[src/rtl/telemetry_pkg.sv]
// Shared definitions for the telemetry framer: line symbols, CRC-8 helper and
// symbol FSM state encoding.
package telemetry_pkg;

  localparam logic [7:0] K28_5     = 8'hBC;
  localparam logic [7:0] K28_1     = 8'h3C;
  localparam logic [7:0] CRC8_POLY = 8'h07;

  localparam logic [2:0] ST_IDLE    = 3'd0;
  localparam logic [2:0] ST_SOP     = 3'd1;
  localparam logic [2:0] ST_PAYLOAD = 3'd2;
  localparam logic [2:0] ST_CRC     = 3'd3;
  localparam logic [2:0] ST_GAP     = 3'd4;

  // One byte of MSB-first CRC-8 (init and reflection handled by the caller).
  function automatic logic [7:0] crc8_update(input logic [7:0] crc, input logic [7:0] data);
    logic [7:0] c;
    c = crc ^ data;
    for (int i = 0; i < 8; i++) begin
      c = c[7] ? ((c << 1) ^ CRC8_POLY) : (c << 1);
    end
    return c;
  endfunction

endpackage

[src/rtl/telemetry_pkt_fifo.sv]
// Packet-wide FIFO: one slot holds a whole payload word; head is visible
// combinationally on rd_data.
module telemetry_pkt_fifo #(
  parameter int WIDTH = 88,
  parameter int DEPTH = 4
) (
  input  logic                     clk,
  input  logic                     rst_n,
  input  logic                     wr_en,
  input  logic [WIDTH-1:0]         wr_data,
  input  logic                     rd_en,
  output logic [WIDTH-1:0]         rd_data,
  output logic [$clog2(DEPTH):0]   level,
  output logic                     empty
);

  localparam int AW = $clog2(DEPTH);
  localparam int LW = AW + 1;

  logic [WIDTH-1:0] mem_q [DEPTH];
  logic [AW-1:0]    wr_ptr_q;
  logic [AW-1:0]    rd_ptr_q;
  logic [LW-1:0]    level_q;
  logic             full;
  logic             do_wr;
  logic             do_rd;

  assign empty   = (level_q == '0);
  assign full    = (level_q == LW'(DEPTH));
  assign level   = level_q;
  assign rd_data = mem_q[rd_ptr_q];

  // A write into a full FIFO is legal when the head leaves in the same cycle.
  assign do_rd = rd_en & ~empty;
  assign do_wr = wr_en & (~full | do_rd);

  always_ff @(posedge clk) begin
    if (!rst_n) begin
      wr_ptr_q <= '0;
      rd_ptr_q <= '0;
      level_q  <= '0;
    end else begin
      if (do_wr) wr_ptr_q <= wr_ptr_q + AW'(1);
      if (do_rd) rd_ptr_q <= rd_ptr_q + AW'(1);
      case ({do_wr, do_rd})
        2'b10:   level_q <= level_q + LW'(1);
        2'b01:   level_q <= level_q - LW'(1);
        default: ;
      endcase
    end
  end

  always_ff @(posedge clk) begin
    if (do_wr) mem_q[wr_ptr_q] <= wr_data;
  end

endmodule

[src/rtl/telemetry_framer.sv]
// Telemetry framer: queues whole packets and serialises them as
// SOP / payload / CRC / idle-gap symbols for a downstream 8b10b encoder.
module telemetry_framer
  import telemetry_pkg::*;
#(
  parameter int         G_PACKET_BYTES = 11,
  parameter int         G_FIFO_DEPTH   = 4,
  parameter int         G_MIN_GAP      = 1,
  parameter logic       G_CRC_EN       = 1'b1,
  parameter logic [7:0] G_K_SOP        = K28_5,
  parameter logic [7:0] G_K_IDLE       = K28_1
) (
  input  logic                          clk,
  input  logic                          reset_clk_n,
  input  logic [8*G_PACKET_BYTES-1:0]   packet,
  input  logic                          packet_valid,
  output logic                          packet_ready,
  input  logic                          sym_en,
  output logic [7:0]                    data_out,
  output logic                          k_out,
  output logic                          valid_out,
  output logic [$clog2(G_FIFO_DEPTH):0] fifo_level,
  output logic                          overflow,
  output logic [15:0]                   pkt_count,
  output logic [2:0]                    dbg_state
);

  localparam int         PW       = 8 * G_PACKET_BYTES;
  localparam int         LW       = $clog2(G_FIFO_DEPTH) + 1;
  localparam logic [4:0] LAST_IDX = 5'(G_PACKET_BYTES - 1);
  localparam logic [3:0] LAST_GAP = 4'(G_MIN_GAP - 1);

  logic [2:0]    state_q, state_d;
  logic [4:0]    idx_q, idx_d;
  logic [3:0]    gap_q, gap_d;
  logic [PW-1:0] shreg_q, shreg_d;
  logic [7:0]    crc_q, crc_d;
  logic [7:0]    data_q;
  logic          k_q;
  logic          valid_q;
  logic          overflow_q;
  logic [15:0]   pkt_cnt_q;

  logic [PW-1:0] fifo_head;
  logic          fifo_empty;
  logic          pop;
  logic          wr_ok;
  logic          pkt_done;
  logic          launch;
  logic [7:0]    sym;
  logic          sym_k;

  // Handshake: a packet is taken on any edge where packet_valid is high and
  // either a slot is free (packet_ready) or the head is popped that same edge;
  // otherwise it is dropped and overflow pulses for one cycle.
  assign packet_ready = (fifo_level < LW'(G_FIFO_DEPTH));
  assign wr_ok        = packet_valid & (packet_ready | pop);

  telemetry_pkt_fifo #(
    .WIDTH (PW),
    .DEPTH (G_FIFO_DEPTH)
  ) u_fifo (
    .clk     (clk),
    .rst_n   (reset_clk_n),
    .wr_en   (wr_ok),
    .wr_data (packet),
    .rd_en   (pop),
    .rd_data (fifo_head),
    .level   (fifo_level),
    .empty   (fifo_empty)
  );

  always_comb begin
    state_d  = state_q;
    idx_d    = idx_q;
    gap_d    = gap_q;
    shreg_d  = shreg_q;
    crc_d    = crc_q;
    sym      = G_K_IDLE;
    sym_k    = 1'b1;
    pop      = 1'b0;
    pkt_done = 1'b0;
    launch   = 1'b0;

    case (state_q)
      ST_SOP:     sym = G_K_SOP;
      ST_PAYLOAD: begin sym = shreg_q[PW-1 -: 8]; sym_k = 1'b0; end
      ST_CRC:     begin sym = crc_q;              sym_k = 1'b0; end
      default:    ;
    endcase

    if (sym_en) begin
      case (state_q)
        ST_IDLE: launch = 1'b1;
        ST_SOP: begin
          state_d = ST_PAYLOAD;
          idx_d   = '0;
        end
        ST_PAYLOAD: begin
          crc_d   = crc8_update(crc_q, sym);
          shreg_d = shreg_q << 8;
          idx_d   = idx_q + 5'd1;
          if (idx_q == LAST_IDX) begin
            if (G_CRC_EN) state_d  = ST_CRC;
            else          pkt_done = 1'b1;
          end
        end
        ST_CRC: pkt_done = 1'b1;
        ST_GAP: begin
          gap_d = gap_q + 4'd1;
          if (gap_q == LAST_GAP) launch = 1'b1;
        end
        default: state_d = ST_IDLE;
      endcase

      // With no gap configured, the symbol after the last byte can be SOP.
      if (pkt_done) begin
        if (G_MIN_GAP == 0) launch = 1'b1;
        else begin
          state_d = ST_GAP;
          gap_d   = '0;
        end
      end

      if (launch) begin
        if (!fifo_empty) begin
          pop     = 1'b1;
          shreg_d = fifo_head;
          crc_d   = '0;
          state_d = ST_SOP;
        end else begin
          state_d = ST_IDLE;
        end
      end
    end
  end

  always_ff @(posedge clk) begin
    if (!reset_clk_n) begin
      state_q    <= ST_IDLE;
      idx_q      <= '0;
      gap_q      <= '0;
      shreg_q    <= '0;
      crc_q      <= '0;
      data_q     <= G_K_IDLE;
      k_q        <= 1'b1;
      valid_q    <= 1'b0;
      overflow_q <= 1'b0;
      pkt_cnt_q  <= '0;
    end else begin
      state_q    <= state_d;
      idx_q      <= idx_d;
      gap_q      <= gap_d;
      shreg_q    <= shreg_d;
      crc_q      <= crc_d;
      valid_q    <= sym_en;
      overflow_q <= packet_valid & ~wr_ok;
      if (sym_en) begin
        data_q <= sym;
        k_q    <= sym_k;
      end
      if (pkt_done) pkt_cnt_q <= pkt_cnt_q + 16'd1;
    end
  end

  assign data_out  = data_q;
  assign k_out     = k_q;
  assign valid_out = valid_q;
  assign overflow  = overflow_q;
  assign pkt_count = pkt_cnt_q;
  assign dbg_state = state_q;

endmodule

[config.mk]
export PLATFORM = ihp-sg13g2
export DESIGN_NAME = telemetry_framer
export DESIGN_NICKNAME = d
export VERILOG_FILES = /design/src/rtl/telemetry_pkg.sv /design/src/rtl/telemetry_pkt_fifo.sv /design/src/rtl/telemetry_framer.sv
export SDC_FILE = /design/constraint.sdc
export NUM_CORES = 1
export LEC_CHECK = 0
export ABC_AREA = 1
export BUFFER_PORTS_ARGS = -buffer_cell sg13g2_buf_2
export CAP_MARGIN = 20
export CORE_AREA = 22 22 362 280
export DETAILED_ROUTE_END_ITERATION = 7
export DIE_AREA = 0 0 384 302
export HOLD_SLACK_MARGIN = 0.06
export PLACE_DENSITY_LB_ADDON = 0.08
export SLEW_MARGIN = 20
export SYNTH_ARGS = -nofsm -noshare
export SYNTH_HDL_FRONTEND = slang
export SYNTH_HIERARCHICAL = 1
export SYNTH_SLANG_ARGS = --single-unit
[constraint.sdc]
create_clock -name clk -period 2.6 [get_ports clk]
set_clock_uncertainty 0.1 [all_clocks]
set_input_delay 0.26 -clock clk [delete_from_list [all_inputs] [get_ports clk]]
set_output_delay 0.26 -clock clk [all_outputs]
set_load 0.02 [all_outputs]
==> results_tabular.tex, run 1 <==
\begin{tabular}{lr}
\hline
Metric & Value \\
\hline
\multicolumn{2}{l}{\textbf{Worst setup path}} \\
\quad Cell type of the slowest stage on the worst timing path & dfrbpq\_1 \\
\quad Data arrival time of the worst path & $\sim$2400 ps \\
\quad CP cell instances & nor2\_2, nand2\_1, inv\_1, nor3\_1, nand2\_1, nor2\_2, inv\_1, a21oi\_1, inv\_1, a21oi\_2, inv\_2, nor2\_2, nand2\_2, buf\_8, buf\_4, buf\_2, buf\_1, o21ai\_1 \\
\quad Biggest fanout along the worst timing path & 8 \\
\quad Classification of the worst setup path & flip-flop to flip-flop \\
\quad CP top delay family & simple AND/OR/NAND/NOR gates \\
\quad Delay of the slowest cell on the worst path & between 200 and 250 ps \\
\quad Setup slack of the most critical reg-to-reg path & 320 ps \\
\quad Critical Path Sink Type & flip-flop \\
\quad Worst EP required & 2680 ps \\
\quad Setup crit start kind & flip-flop \\
\quad Critical path buffer and inverter count & 8 \\
\multicolumn{2}{l}{\textbf{Clock tree}} \\
\quad CTS clock-pin slew for the worst setup and hold paths & about 20 ps \\
\quad Post-CTS repair timing setup buffer count & 0 \\
\quad TritonCTS clock tree & done \\
\quad Sink Count & about 500 \\
\quad Cts bufs inserted & between 70 and 80 \\
\quad Clock root buffer master & buf\_16 \\
\quad Later-pin clock latency in the skew report & 320 ps \\
\quad Maximum buffer depth of the clock tree & 3 \\
\quad Deepest level of the CTS H-tree & 4 \\
\multicolumn{2}{l}{\textbf{Finish}} \\
\quad Most frequent cells in the layout & dfrbpq\_1 (496), tiehi (496), a21oi\_1 (464) \\
\quad Filler cell count & about 4600 \\
\quad Number of nets in the layout & 3555 \\
\quad Non-filler instance count after layout & $\sim$3500 \\
\quad Share of final-layout standard cells stronger than drive strength 1 & 9.558\% \\
\quad \# diodes & 0 \\
\quad Area delta synth->final & 21.85\% \\
\multicolumn{2}{l}{\textbf{STA}} \\
\quad Finish-stage setup viols & 0 \\
\quad Worst slew margin & 86.74\% \\
\quad Unrepaired setup endpoints after global routing & no \\
\quad Shortest clock period the worst path allows after layout & $\sim$2300 ps \\
\quad Final Hold Viols & 0 \\
\quad Max-fanout violation count & 1 \\
\quad Final worst-path cycle share & a little under 90\% \\
\quad Setup TNS Final & 0 ps \\
\quad Final Max Slew Viols & 0 \\
\quad F\_max & around 440 MHz \\
\quad Slew at the pin closest to its max-slew limit & around 330 ps \\
\multicolumn{2}{l}{\textbf{Die}} \\
\quad Area of the core region & 87350 sq um \\
\quad Vertical extent of the die & 302 um \\
\quad X dimension of the die & roughly 380 um \\
\quad I/O pin total & 126 \\
\quad Count of inserted tapcells & 0 \\
\quad Initial Utilization & 49.08\% \\
\quad Total Die Area & approximately 120000 sq um \\
\quad Standard-cell rows & between 60 and 70 \\
\multicolumn{2}{l}{\textbf{GRT}} \\
\quad Global-route congestion overflow total & 0 \\
\quad Pin count of the biggest net entering global routing & 17 \\
\quad Initial antenna violation count & 0 \\
\quad Overall track demand over capacity in global routing & under 10\% \\
\quad Number of global-route vias before repair & 20320 \\
\quad Global-route wire length before repair & roughly 130 mm \\
\multicolumn{2}{l}{\textbf{Flow run}} \\
\quad Max capacitance violation total & 0 \\
\multicolumn{2}{l}{\textbf{Placement}} \\
\quad Global placer's final weighted congestion & 0.4998 \\
\quad Detailed placer's ending HPWL & 66.01 mm \\
\quad Quantity of I/O buffers inserted on ports & between 100 and 150 \\
\quad Inst Count DP & roughly 3300 \\
\multicolumn{2}{l}{\textbf{Logic synthesis}} \\
\quad Share of the yosys chip area belonging to registers & a little under three fifths \\
\quad Commonest register cell after synthesis & dfrbpq\_1 \\
\quad Cells after synthesis & 2589 \\
\quad Cell area after synthesis & $\sim$43000 sq um \\
\quad Library cells used by synthesis & 32 \\
\quad Syn Area/Cell & between 15 and 20 sq um \\
\quad Number of warnings printed during yosys synthesis & 4 \\
\quad Synthesis-stage register bit count & 496 \\
\multicolumn{2}{l}{\textbf{Route}} \\
\quad Antenna-violating nets left & 0 \\
\quad Routed length per instance & between 20 and 25 um \\
\quad First DRT Iteration DRCs & 699 \\
\quad DRC & 0 \\
\quad Routed via count divided by cell count & approximately 5.6 \\
\quad Sum of routed wire length over all layers & 84.90 mm \\
\quad Via total after detailed routing & approximately 19000 \\
\quad First-pass DRT Iterations & 5 \\
\multicolumn{2}{l}{\textbf{Power}} \\
\quad Leakage power figure & 2.498 uW \\
\quad Combinational group share of total power & between 10\% and 20\% \\
\quad Max VDD drop & between 0.01 and 0.015 V \\
\quad Power density over cell area & approximately 490 nW/um\^{}2 \\
\quad Cell-internal power & $\sim$20000 uW \\
\quad Proportion of total power due to net switching & $\sim$22\% \\
\quad Share of power burned in the clock network & between 20\% and 30\% \\
\quad Portion of total power attributed to sequential cells & between 50 and 60\% \\
\quad Switching power of the nets & between 5000 and 6000 uW \\
\multicolumn{2}{l}{\textbf{Status}} \\
\quad Failing checks & max-fanout violations \\
\quad Result of the run & finished with violations \\
\multicolumn{2}{l}{\textbf{Min path}} \\
\quad Classification of the worst-slack hold path & input pin to flip-flop \\
\hline
\end{tabular}
Yosys cell counts (14+ instances only):
library cell | n | area [sq um]
a21oi_1 | 464 | 4209
a22oi_1 | 102 | 1107
buf_1 | 95 | 689.5
buf_2 | 45 | 408.2
buf_4 | 25 | 362.9
buf_8 | 19 | 448.2
dfrbpq_1 | 496 | 24300
inv_1 | 150 | 816.5
nand2_1 | 442 | 3208
nand2_2 | 67 | 729.4
nand3_1 | 23 | 208.7
nor2_1 | 128 | 929.0
nor2b_1 | 86 | 780.2
nor3_1 | 23 | 208.7
o21ai_1 | 368 | 3338
xnor2_1 | 14 | 203.2
power groups by stage:
| stage | clock, uW | combinational (uW) | sequential (uW) |
|---|---|---|---|
| 3_3_place_gp | 0 | 3620 | 15000 |
| 5_1_grt | 7160 | 4350 | 15200 |
| 2_1_floorplan | 0 | 2860 | 14700 |
| 6_report | 6830 | 3820 | 15000 |
| 4_1_cts | 6890 | 3820 | 15000 |
| 3_5_place_dp | 0 | 3730 | 15000 |
registers in the layout, indices dropped and copies added (netlist names), named ones only:
name             cells
u_fifo/rd_ptr_q      2
overflow             1
gap_q                4
u_fifo/level         3
shreg_q             88
data_out             8
crc_q                8
pkt_count           16
valid_out            1
u_fifo/wr_ptr_q      2
idx_q                5
u_fifo/mem_q       352
k_out                1
dbg_state            3
kinds of logic (layout without fill, tap and decap cells):
group / count (synthesis) / count (layout) / synth area share, %
AOI/OAI and AO/OA: 938 / 938 / 20.32
and+or+nand+nor: 789 / 789 / 14.69
DFF: 496 / 496 / 56.69
buffers and inverters: 350 / 730 / 7.801
xor gates and xnor gates: 14 / 14 / 0.4741
other: 2 / 496 / 0.03386
worst paths after layout:
path	start	endpoint	cells after the start
setup reg to reg	u_fifo/level[0]	u_fifo/mem_q[1][39]	18
setup / recovery	u_fifo/level[0]	u_fifo/mem_q[1][39]	18
hold reg to reg	u_fifo/mem_q[1][15]	u_fifo/mem_q[1][15]	2
hold / removal	sym_en	data_out[4]	3
layer usage:
| metal | global-route usage, % | wire length [um] |
|---|---|---|
| Metal2 | 22.18 | 43680 |
| Metal5 | 0 | 2 |
| Metal4 | 0.01854 | 1138 |
| Metal3 | 16.48 | 40080 |
final cells by class:
type | count | area, sq um | share of cell area (%)
clock buffers | 81 | 3674 | 7.034
inverters | 153 | 845.5 | 1.619
multi-input cells | 1741 | 15220 | 29.13
flip-flops and latches | 496 | 24300 | 46.52
tie cells | 496 | 3600 | 6.891
repair buffers | 496 | 4603 | 8.812
worst min-delay path, delay by kind of cell:
family / cells / cell delay (ps)
buffers and inverters: 1 / 100
AND/OR/NAND/NOR: 2 / 120
per-stage QoR:
stage	cell area (sq um)	hold WS, ps	total power [uW]	util, %	setup WS (ps)
final	52240	100.4	25620	59.80	321.6
after global routing	52240	64.67	26670	59.80	94.32
after CTS	52230	61.58	25680	59.80	221.8
after detailed placement	47580	180.8	18770	54.47	245.7
after global placement	47560	177.7	18600	54.45	395.3
after floorplan	46450	167.3	17530	-	612.7
what timing repair did:
item	4_1_cts	5_1_grt
hold buffers	60	0
resized for setup	0	1
endpoints found under the hold margin	186	0
setup endpoints to repair	0	2
Power figures use the tool's default switching activity.
==> run 2: changes to the inputs <==
--- a/config.mk
+++ b/config.mk
@@ -14,4 +14,5 @@
 export HOLD_SLACK_MARGIN = 0.06
 export PLACE_DENSITY_LB_ADDON = 0.08
+export RECOVER_POWER = 50
 export SLEW_MARGIN = 20
 export SYNTH_ARGS = -nofsm -noshare
==> constraint.sdc (replaced) <==
create_clock -name clk -period 2.6 [get_ports clk]
set_clock_uncertainty 0.1 [all_clocks]
set_input_delay 0 -clock clk [delete_from_list [all_inputs] [get_ports clk]]
set_output_delay 0 -clock clk [all_outputs]
set_load 0.02 [all_outputs]
==> run 2 against run 1 <==
  * The flow still finishes with violations (max-fanout violations)
  * Sequential share of layout area down 0.36 points
  * Die area unchanged
  * Maximum frequency rose by 2.7%
  * Final cell count increased by 1.1%
  * Combinational power about the same
  * Global-route usage is essentially flat
  * Critical endpoint is now pkt_count[15]
==> results_tabular.tex, run 2 (synthesis results as in run 1) <==
\begin{tabular}{lr}
\hline
Metric & Value \\
\hline
\multicolumn{2}{l}{\textbf{Power}} \\
\quad Max VDD drop & 0.008547 V (was 0.01347 V) \\
\quad Power density over cell area & 486.5 nW/um\^{}2 (was 490.4 nW/um\^{}2) \\
\quad Portion of total power attributed to sequential cells & 58.4\% (about the same) \\
\quad Leakage power figure & 2.465 uW (was 2.498 uW) \\
\quad Cell-internal power & 20090 uW (about the same) \\
\quad Share of power burned in the clock network & 26.6\% (was 26.7\%) \\
\quad Switching power of the nets & 5515 uW (was 5522 uW) \\
\quad Proportion of total power due to net switching & 21.53\% (was 21.56\%) \\
\quad Combinational group share of total power & 14.9\% (about the same) \\
\multicolumn{2}{l}{\textbf{GRT}} \\
\quad Global-route wire length before repair & 132.8 mm (was 133.2 mm) \\
\quad Number of global-route vias before repair & 20400 (was 20320) \\
\quad Global-route congestion overflow total & 0 (unchanged) \\
\quad Initial antenna violation count & 0 (unchanged) \\
\quad Overall track demand over capacity in global routing & 9.521\% (was 9.525\%) \\
\quad Pin count of the biggest net entering global routing & 17 (unchanged) \\
\multicolumn{2}{l}{\textbf{Clock tree}} \\
\quad TritonCTS clock tree & done (unchanged) \\
\quad Clock root buffer master & buf\_16 (unchanged) \\
\quad Deepest level of the CTS H-tree & 4 (unchanged) \\
\quad Number of instances resized during post-cts repair & 0 (unchanged) \\
\quad Maximum buffer depth of the clock tree & 3 (unchanged) \\
\quad Sink Count & 496 (unchanged) \\
\quad Cts bufs inserted & 79 (unchanged) \\
\quad Later-pin clock latency in the skew report & 320 ps (about the same) \\
\quad CTS clock-pin slew for the worst setup and hold paths & 20 ps (about the same) \\
\multicolumn{2}{l}{\textbf{Finish}} \\
\quad Number of nets in the layout & 3593 (was 3555) \\
\quad Most frequent cells in the layout & dfrbpq\_1 (496), tiehi (496), a21oi\_1 (464) (unchanged) \\
\quad Filler cell count & 4653 (was 4622) \\
\quad Area taken by flip-flops and latches & 24300 sq um (unchanged) \\
\quad Share of final-layout standard cells stronger than drive strength 1 & 7.626\% (was 9.558\%) \\
\quad \# diodes & 0 (unchanged) \\
\quad Biggest register & u\_fifo/mem\_q (unchanged) \\
\quad Area delta synth->final & 22.80\% (was 21.85\%) \\
\quad Multi-input combinational cell area & 15190 sq um (was 15220 sq um) \\
\quad Non-filler instance count after layout & 3501 (was 3463) \\
\quad Number of flip-flops under the largest register name & 352 (unchanged) \\
\multicolumn{2}{l}{\textbf{Die}} \\
\quad Standard-cell rows & 68 (unchanged) \\
\quad Total Die Area & 116000 sq um (unchanged) \\
\quad X dimension of the die & 384 um (unchanged) \\
\quad I/O pin total & 126 (unchanged) \\
\quad Vertical extent of the die & 302 um (unchanged) \\
\quad Area of the core region & 87350 sq um (unchanged) \\
\quad Count of inserted tapcells & 0 (unchanged) \\
\quad Initial Utilization & 49.08\% (unchanged) \\
\multicolumn{2}{l}{\textbf{Placement}} \\
\quad Inst Count DP & 3325 (was 3322) \\
\quad Worst slack after detailed placement & 203.4 ps (was 245.7 ps) \\
\quad Quantity of I/O buffers inserted on ports & 125 (unchanged) \\
\quad Global placer's final weighted congestion & 0.4931 (was 0.4998) \\
\quad Detailed placer's ending HPWL & 66.06 mm (was 66.01 mm) \\
\multicolumn{2}{l}{\textbf{STA}} \\
\quad Final Max Slew Viols & 0 (unchanged) \\
\quad F\_max & 450.7 MHz (was 438.9 MHz) \\
\quad Final Hold Viols & 0 (unchanged) \\
\quad Finish-stage setup viols & 0 (unchanged) \\
\quad Setup TNS Final & 0 ps (unchanged) \\
\quad Setup slack after layout & 381.1 ps (was 321.6 ps) \\
\quad Slew at the pin closest to its max-slew limit & 338.5 ps (was 332.5 ps) \\
\quad Max-fanout violation count & 1 (unchanged) \\
\quad Shortest clock period the worst path allows after layout & 2219 ps (was 2278 ps) \\
\quad Final worst-path cycle share & 85.34\% (was 87.63\%) \\
\quad Unrepaired setup endpoints after global routing & no (unchanged) \\
\quad Worst slew margin & 86.50\% (was 86.74\%) \\
\multicolumn{2}{l}{\textbf{Flow run}} \\
\quad Max capacitance violation total & 0 (unchanged) \\
\multicolumn{2}{l}{\textbf{Route}} \\
\quad Antenna-violating nets left & 0 (unchanged) \\
\quad Via total after detailed routing & 19260 (was 19300) \\
\quad DRC & 0 (unchanged) \\
\quad First DRT Iteration DRCs & 646 (was 699) \\
\quad Routed via count divided by cell count & 5.502 (was 5.574) \\
\quad Sum of routed wire length over all layers & 84.88 mm (was 84.90 mm) \\
\quad First-pass DRT Iterations & 5 (unchanged) \\
\quad Routed length per instance & 24.24 um (was 24.52 um) \\
\multicolumn{2}{l}{\textbf{Min path}} \\
\quad Critical hold path startpoint & u\_fifo/mem\_q[2][19] (was sym\_en) \\
\quad Classification of the worst-slack hold path & flip-flop to flip-flop (was input pin to flip-flop) \\
\quad Terminating pin of the worst hold path & u\_fifo/mem\_q[2][19] (was data\_out[4]) \\
\quad Instance count along the most critical hold path & 2 (was 3) \\
\multicolumn{2}{l}{\textbf{Worst setup path}} \\
\quad Classification of the worst setup path & flip-flop to flip-flop (unchanged) \\
\quad Data arrival time of the worst path & 2320 ps (was 2360 ps) \\
\quad Reg2reg end & pkt\_count[15] (was u\_fifo/mem\_q[1][39]) \\
\quad Worst EP required & 2700 ps (was 2680 ps) \\
\quad Critical Path Sink Type & flip-flop (unchanged) \\
\quad Setup slack of the most critical reg-to-reg path & 380 ps (was 320 ps) \\
\quad CP cell instances & inv\_1, nor2\_2, nand2\_1, nor2\_2, nand2\_2, nor2b\_2, nand2\_2, nor2b\_2, nand2\_2, nor2b\_2, nand3\_1, nor3\_2, nand3\_1, nor2b\_1, nor2\_2 (was nor2\_2, nand2\_1, inv\_1, nor3\_1, nand2\_1, nor2\_2, inv\_1, a21oi\_1, inv\_1, a21oi\_2, inv\_2, nor2\_2, nand2\_2, buf\_8, buf\_4, buf\_2, buf\_1, o21ai\_1) \\
\quad Setup crit start kind & flip-flop (unchanged) \\
\quad Biggest fanout along the worst timing path & 6 (was 8) \\
\quad R2r startpoint & dbg\_state[1] (was u\_fifo/level[0]) \\
\quad Depth of the most critical reg-to-reg path & 15 (was 18) \\
\quad Delay of the slowest cell on the worst path & 240 ps (was 220 ps) \\
\quad Cell type of the slowest stage on the worst timing path & dfrbpq\_1 (unchanged) \\
\multicolumn{2}{l}{\textbf{Status}} \\
\quad Result of the run & finished with violations (unchanged) \\
\quad Failing checks & max-fanout violations (unchanged) \\
\hline
\end{tabular}
run 2: layer usage:
layer   vias to the layer above  wire length, um  track usage, %
Metal5                        -                0               0
Metal3                      272            40050           16.60
Metal1                    10410                -               -
Metal4                        0             1695         0.01483
Metal2                     8575            43130           22.00
run 2: worst max-delay path, delay by kind of cell (launching register included):
| kind | cells | cell delay, ps |
|---|---|---|
| buf+inv | 1 | 110 |
| simple gates | 14 | 1650 |
| flops | 1 | 240 |
run 2: cell type report:
class	count	area share [%]
repair buffers	534	9.575
multi-input cells	1741	28.85
flip-flops and latches	496	46.16
tie cells	496	6.838
inverters	153	1.596
clock buffers	81	6.979
run 2: how the worst max path moves through the flow:
stage | from | cells after the start | end
floorplan | u_fifo/level[0] | 19 | u_fifo/mem_q[1][10]
global placement | u_fifo/level[0] | 18 | u_fifo/mem_q[3][17]
detailed placement | u_fifo/level[0] | 18 | u_fifo/mem_q[3][17]
CTS | u_fifo/level[0] | 18 | u_fifo/mem_q[3][17]
global route | u_fifo/level[0] | 15 | shreg_q[62]
finish | dbg_state[1] | 15 | pkt_count[15]
run 2: metrics by stage:
stage / power [uW] / cell area, sq um / hold WS (ps) / utilization [%]
5_1_grt: 26680 / 52640 / 161.8 / 60.27
6_report: 25610 / 52640 / 185.7 / 60.27
4_1_cts: 25730 / 52760 / 125.6 / 60.40
3_5_place_dp: 18780 / 47560 / 102.2 / 54.45
3_3_place_gp: 18610 / 47560 / 89.98 / 54.45
2_1_floorplan: 17530 / 46450 / -14.20 / -
run 2: what timing repair did:
| action | 4_1_cts | 5_1_grt |
|---|---|---|
| endpoints found under the setup margin | 0 | 13 |
| hold buffers | 93 | 0 |
| endpoints found under the hold margin | 387 | 0 |
| setup buffers | 0 | 2 |
run 2: power groups by stage:
stage	Clock, uW	Sequential [uW]	Combinational (uW)
after global routing	7160	15200	4370
final	6820	15000	3820
after global placement	0	15000	3620
after CTS	6890	15000	3850
after floorplan	0	14700	2860
after detailed placement	0	15000	3740
==> run 3: changes to the inputs <==
Settings changed: CELL_PAD_IN_SITES_DETAIL_PLACEMENT set to 2, CELL_PAD_IN_SITES_GLOBAL_PLACEMENT set to 2, CORE_AREA 22 22 362 280 to 22 22 397 307, DIE_AREA 0 0 384 302 to 0 0 419 329.
==> run 3 against run 2 <==
  * The flow still finishes with violations (max-fanout violations)
  * Clock power up 1%
  * Power grew 1.5%
  * Register-to-register slack lost 120 ps
  * Die area increased by 19%
  * Global-route usage rose by 0.24 points
  * Largest cell class unchanged
  * Largest power group unchanged
==> results_tabular.tex, run 3 (synthesis results as in run 1) <==
\begin{tabular}{lr}
\hline
Metric & Value \\
\hline
\multicolumn{2}{l}{\textbf{Status}} \\
\quad Result of the run & finished with violations (unchanged) \\
\quad Failing checks & max-fanout violations (unchanged) \\
\multicolumn{2}{l}{\textbf{STA}} \\
\quad F\_max & 427.9 MHz (was 450.7 MHz) \\
\quad Max-fanout violation count & 1 (unchanged) \\
\quad Setup TNS Final & 0 ps (unchanged) \\
\quad Worst slew margin & 85.93\% (was 86.50\%) \\
\quad Shortest clock period the worst path allows after layout & 2337 ps (was 2219 ps) \\
\quad Final worst-path cycle share & 89.89\% (was 85.34\%) \\
\quad Unrepaired setup endpoints after global routing & no (unchanged) \\
\quad Slew at the pin closest to its max-slew limit & 352.7 ps (was 338.5 ps) \\
\quad Final Hold Viols & 0 (unchanged) \\
\quad Final Max Slew Viols & 0 (unchanged) \\
\quad Finish-stage setup viols & 0 (unchanged) \\
\multicolumn{2}{l}{\textbf{Finish}} \\
\quad Biggest register & u\_fifo/mem\_q (unchanged) \\
\quad Number of flip-flops under the largest register name & 352 (unchanged) \\
\quad Final cell utilization of the core & 49.51\% (was 60.27\%) \\
\quad Most frequent cells in the layout & dfrbpq\_1 (496), tiehi (496), a21oi\_1 (464) (unchanged) \\
\quad Number of nets in the layout & 3591 (was 3593) \\
\quad Area delta synth->final & 22.75\% (was 22.80\%) \\
\quad Share of final-layout standard cells stronger than drive strength 1 & 7.802\% (was 7.626\%) \\
\quad \# diodes & 0 (unchanged) \\
\multicolumn{2}{l}{\textbf{Clock tree}} \\
\quad CTS clock-pin slew for the worst setup and hold paths & 20 ps (about the same) \\
\quad Number of instances resized during post-cts repair & 0 (unchanged) \\
\quad Post-CTS repair timing setup buffer count & 0 (unchanged) \\
\quad Clock root buffer master & buf\_16 (unchanged) \\
\quad Deepest level of the CTS H-tree & 4 (unchanged) \\
\quad Sink Count & 496 (unchanged) \\
\quad Maximum buffer depth of the clock tree & 3 (unchanged) \\
\quad Cts bufs inserted & 79 (unchanged) \\
\quad Later-pin clock latency in the skew report & 320 ps (about the same) \\
\quad Number of hold-repair buffers added at the cts stage & 91 (was 93) \\
\quad TritonCTS clock tree & done (unchanged) \\
\multicolumn{2}{l}{\textbf{Die}} \\
\quad Initial Utilization & 40.34\% (was 49.08\%) \\
\quad Count of inserted tapcells & 0 (unchanged) \\
\quad I/O pin total & 126 (unchanged) \\
\quad Area of the core region & 106300 sq um (was 87350 sq um) \\
\quad Total Die Area & 137900 sq um (was 116000 sq um) \\
\quad Standard-cell rows & 75 (was 68) \\
\quad X dimension of the die & 419 um (was 384 um) \\
\quad Vertical extent of the die & 329 um (was 302 um) \\
\multicolumn{2}{l}{\textbf{Route}} \\
\quad Antenna-violating nets left & 0 (unchanged) \\
\quad First-pass DRT Iterations & 4 (was 5) \\
\quad Routed via count divided by cell count & 5.657 (was 5.502) \\
\quad Sum of routed wire length over all layers & 103.9 mm (was 84.88 mm) \\
\quad Via total after detailed routing & 19790 (was 19260) \\
\quad Routed length per instance & 29.69 um (was 24.24 um) \\
\quad First DRT Iteration DRCs & 790 (was 646) \\
\quad DRC & 0 (unchanged) \\
\multicolumn{2}{l}{\textbf{Power}} \\
\quad Combinational group share of total power & 15.7\% (was 14.9\%) \\
\quad Max VDD drop & 0.01534 V (was 0.008547 V) \\
\quad Power density over cell area & 494.1 nW/um\^{}2 (was 486.5 nW/um\^{}2) \\
\quad Leakage power figure & 3.576 uW (was 2.465 uW) \\
\quad Share of power burned in the clock network & 26.6\% (about the same) \\
\quad Proportion of total power due to net switching & 22.73\% (was 21.53\%) \\
\quad Cell-internal power & 20090 uW (about the same) \\
\quad Portion of total power attributed to sequential cells & 57.7\% (was 58.4\%) \\
\quad Switching power of the nets & 5911 uW (was 5515 uW) \\
\multicolumn{2}{l}{\textbf{Worst setup path}} \\
\quad Worst EP required & 2680 ps (was 2700 ps) \\
\quad Classification of the worst setup path & flip-flop to flip-flop (unchanged) \\
\quad CP cell instances & nor2\_2, nand2\_1, inv\_1, nor3\_1, nand2\_1, nor2\_1, buf\_1, nor2\_1, a21oi\_2, nand3\_1, buf\_1, buf\_1, buf\_1, buf\_1, nand2\_1, o21ai\_1 (was inv\_1, nor2\_2, nand2\_1, nor2\_2, nand2\_2, nor2b\_2, nand2\_2, nor2b\_2, nand2\_2, nor2b\_2, nand3\_1, nor3\_2, nand3\_1, nor2b\_1, nor2\_2) \\
\quad Setup crit start kind & flip-flop (unchanged) \\
\quad Cell type of the slowest stage on the worst timing path & buf\_1 (was dfrbpq\_1) \\
\quad R2r startpoint & u\_fifo/level[1] (was dbg\_state[1]) \\
\quad Critical path buffer and inverter count & 6 (was 1) \\
\quad CP dominant cell by count & buf\_1 \\
\quad Delay of the slowest cell on the worst path & 280 ps (was 240 ps) \\
\quad Critical path startpoint & u\_fifo/level[1] (was dbg\_state[1]) \\
\quad Data arrival time of the worst path & 2420 ps (was 2320 ps) \\
\quad Biggest fanout along the worst timing path & 8 (was 6) \\
\quad Critical Path Sink Type & flip-flop (unchanged) \\
\quad CP top delay family & buffers and inverters (was simple AND/OR/NAND/NOR gates) \\
\multicolumn{2}{l}{\textbf{GRT}} \\
\quad Overall track demand over capacity in global routing & 9.758\% (was 9.521\%) \\
\quad Pin count of the biggest net entering global routing & 17 (unchanged) \\
\quad Number of global-route vias before repair & 22180 (was 20400) \\
\quad Global-route wire length before repair & 160.1 mm (was 132.8 mm) \\
\quad Global-route congestion overflow total & 0 (unchanged) \\
\quad Initial antenna violation count & 0 (unchanged) \\
\multicolumn{2}{l}{\textbf{Flow run}} \\
\quad Max capacitance violation total & 0 (unchanged) \\
\multicolumn{2}{l}{\textbf{Min path}} \\
\quad Critical hold path startpoint & packet[78] (was u\_fifo/mem\_q[2][19]) \\
\quad Classification of the worst-slack hold path & input pin to flip-flop (was flip-flop to flip-flop) \\
\multicolumn{2}{l}{\textbf{Placement}} \\
\quad Quantity of I/O buffers inserted on ports & 125 (unchanged) \\
\quad Global placer's final weighted congestion & 0.4834 (was 0.4931) \\
\quad Detailed placer's ending HPWL & 78.35 mm (was 66.06 mm) \\
\hline
\end{tabular}
[run 3: changes by cell type in the layout (fill, tap and decap cells not counted), sizes merged]
cell,delta
dlygate4sd3,-2
[run 3: final timing paths]
check	to	slack [ps]	cells past startpoint
setup / recovery	u_fifo/mem_q[2][39]	260	16
hold / removal	u_fifo/mem_q[3][78]	180	4
setup reg to reg	u_fifo/mem_q[2][39]	260	16
hold reg to reg	u_fifo/mem_q[2][13]	180	2
[run 3: metrics by stage]
stage | hold WS [ps] | power [uW] | instance area (sq um) | worst slack (ps) | std cells
6_report | 185.0 | 26000 | 52620 | 263.0 | 3499
5_1_grt | 140.1 | 27100 | 52620 | 18.36 | 3499
4_1_cts | 123.1 | 26060 | 52780 | 230.4 | 3499
3_5_place_dp | 137.6 | 19010 | 47620 | 255.1 | 3327
3_3_place_gp | 132.4 | 18660 | 47610 | 407.7 | 3326
2_1_floorplan | -14.20 | 17530 | 46450 | 612.7 | 3083
[run 3: power groups by stage]
stage,logic [uW],registers (uW),clock network [uW]
6_report,4090,15000,6920
5_1_grt,4650,15200,7260
4_1_cts,4100,15000,6960
3_5_place_dp,3960,15100,0
3_3_place_gp,3700,15000,0
2_1_floorplan,2860,14700,0
[run 3: area by class of cell]
type | count | area, sq um
Fill cell | 6771 | 53660
Inverter | 153 | 845.5
Tie cell | 496 | 3600
Timing Repair Buffer | 532 | 5000
Clock buffer | 81 | 3674
Sequential cell | 496 | 24300
Multi-Input combinational cell | 1741 | 15200
[run 3: tightest hold or removal path: stages]
cell	delay, ps
dlygate4sd3_1	340
buf_2	70
inv_1	70
a21oi_1	70
[run 3: routing by layer]
metal	vias up	global-route usage [%]	routed length (um)
Metal1	10440	-	-
Metal3	163	15.46	45330
Metal2	9189	24.47	57320
Metal5	-	0	0
Metal4	0	0.05537	1230
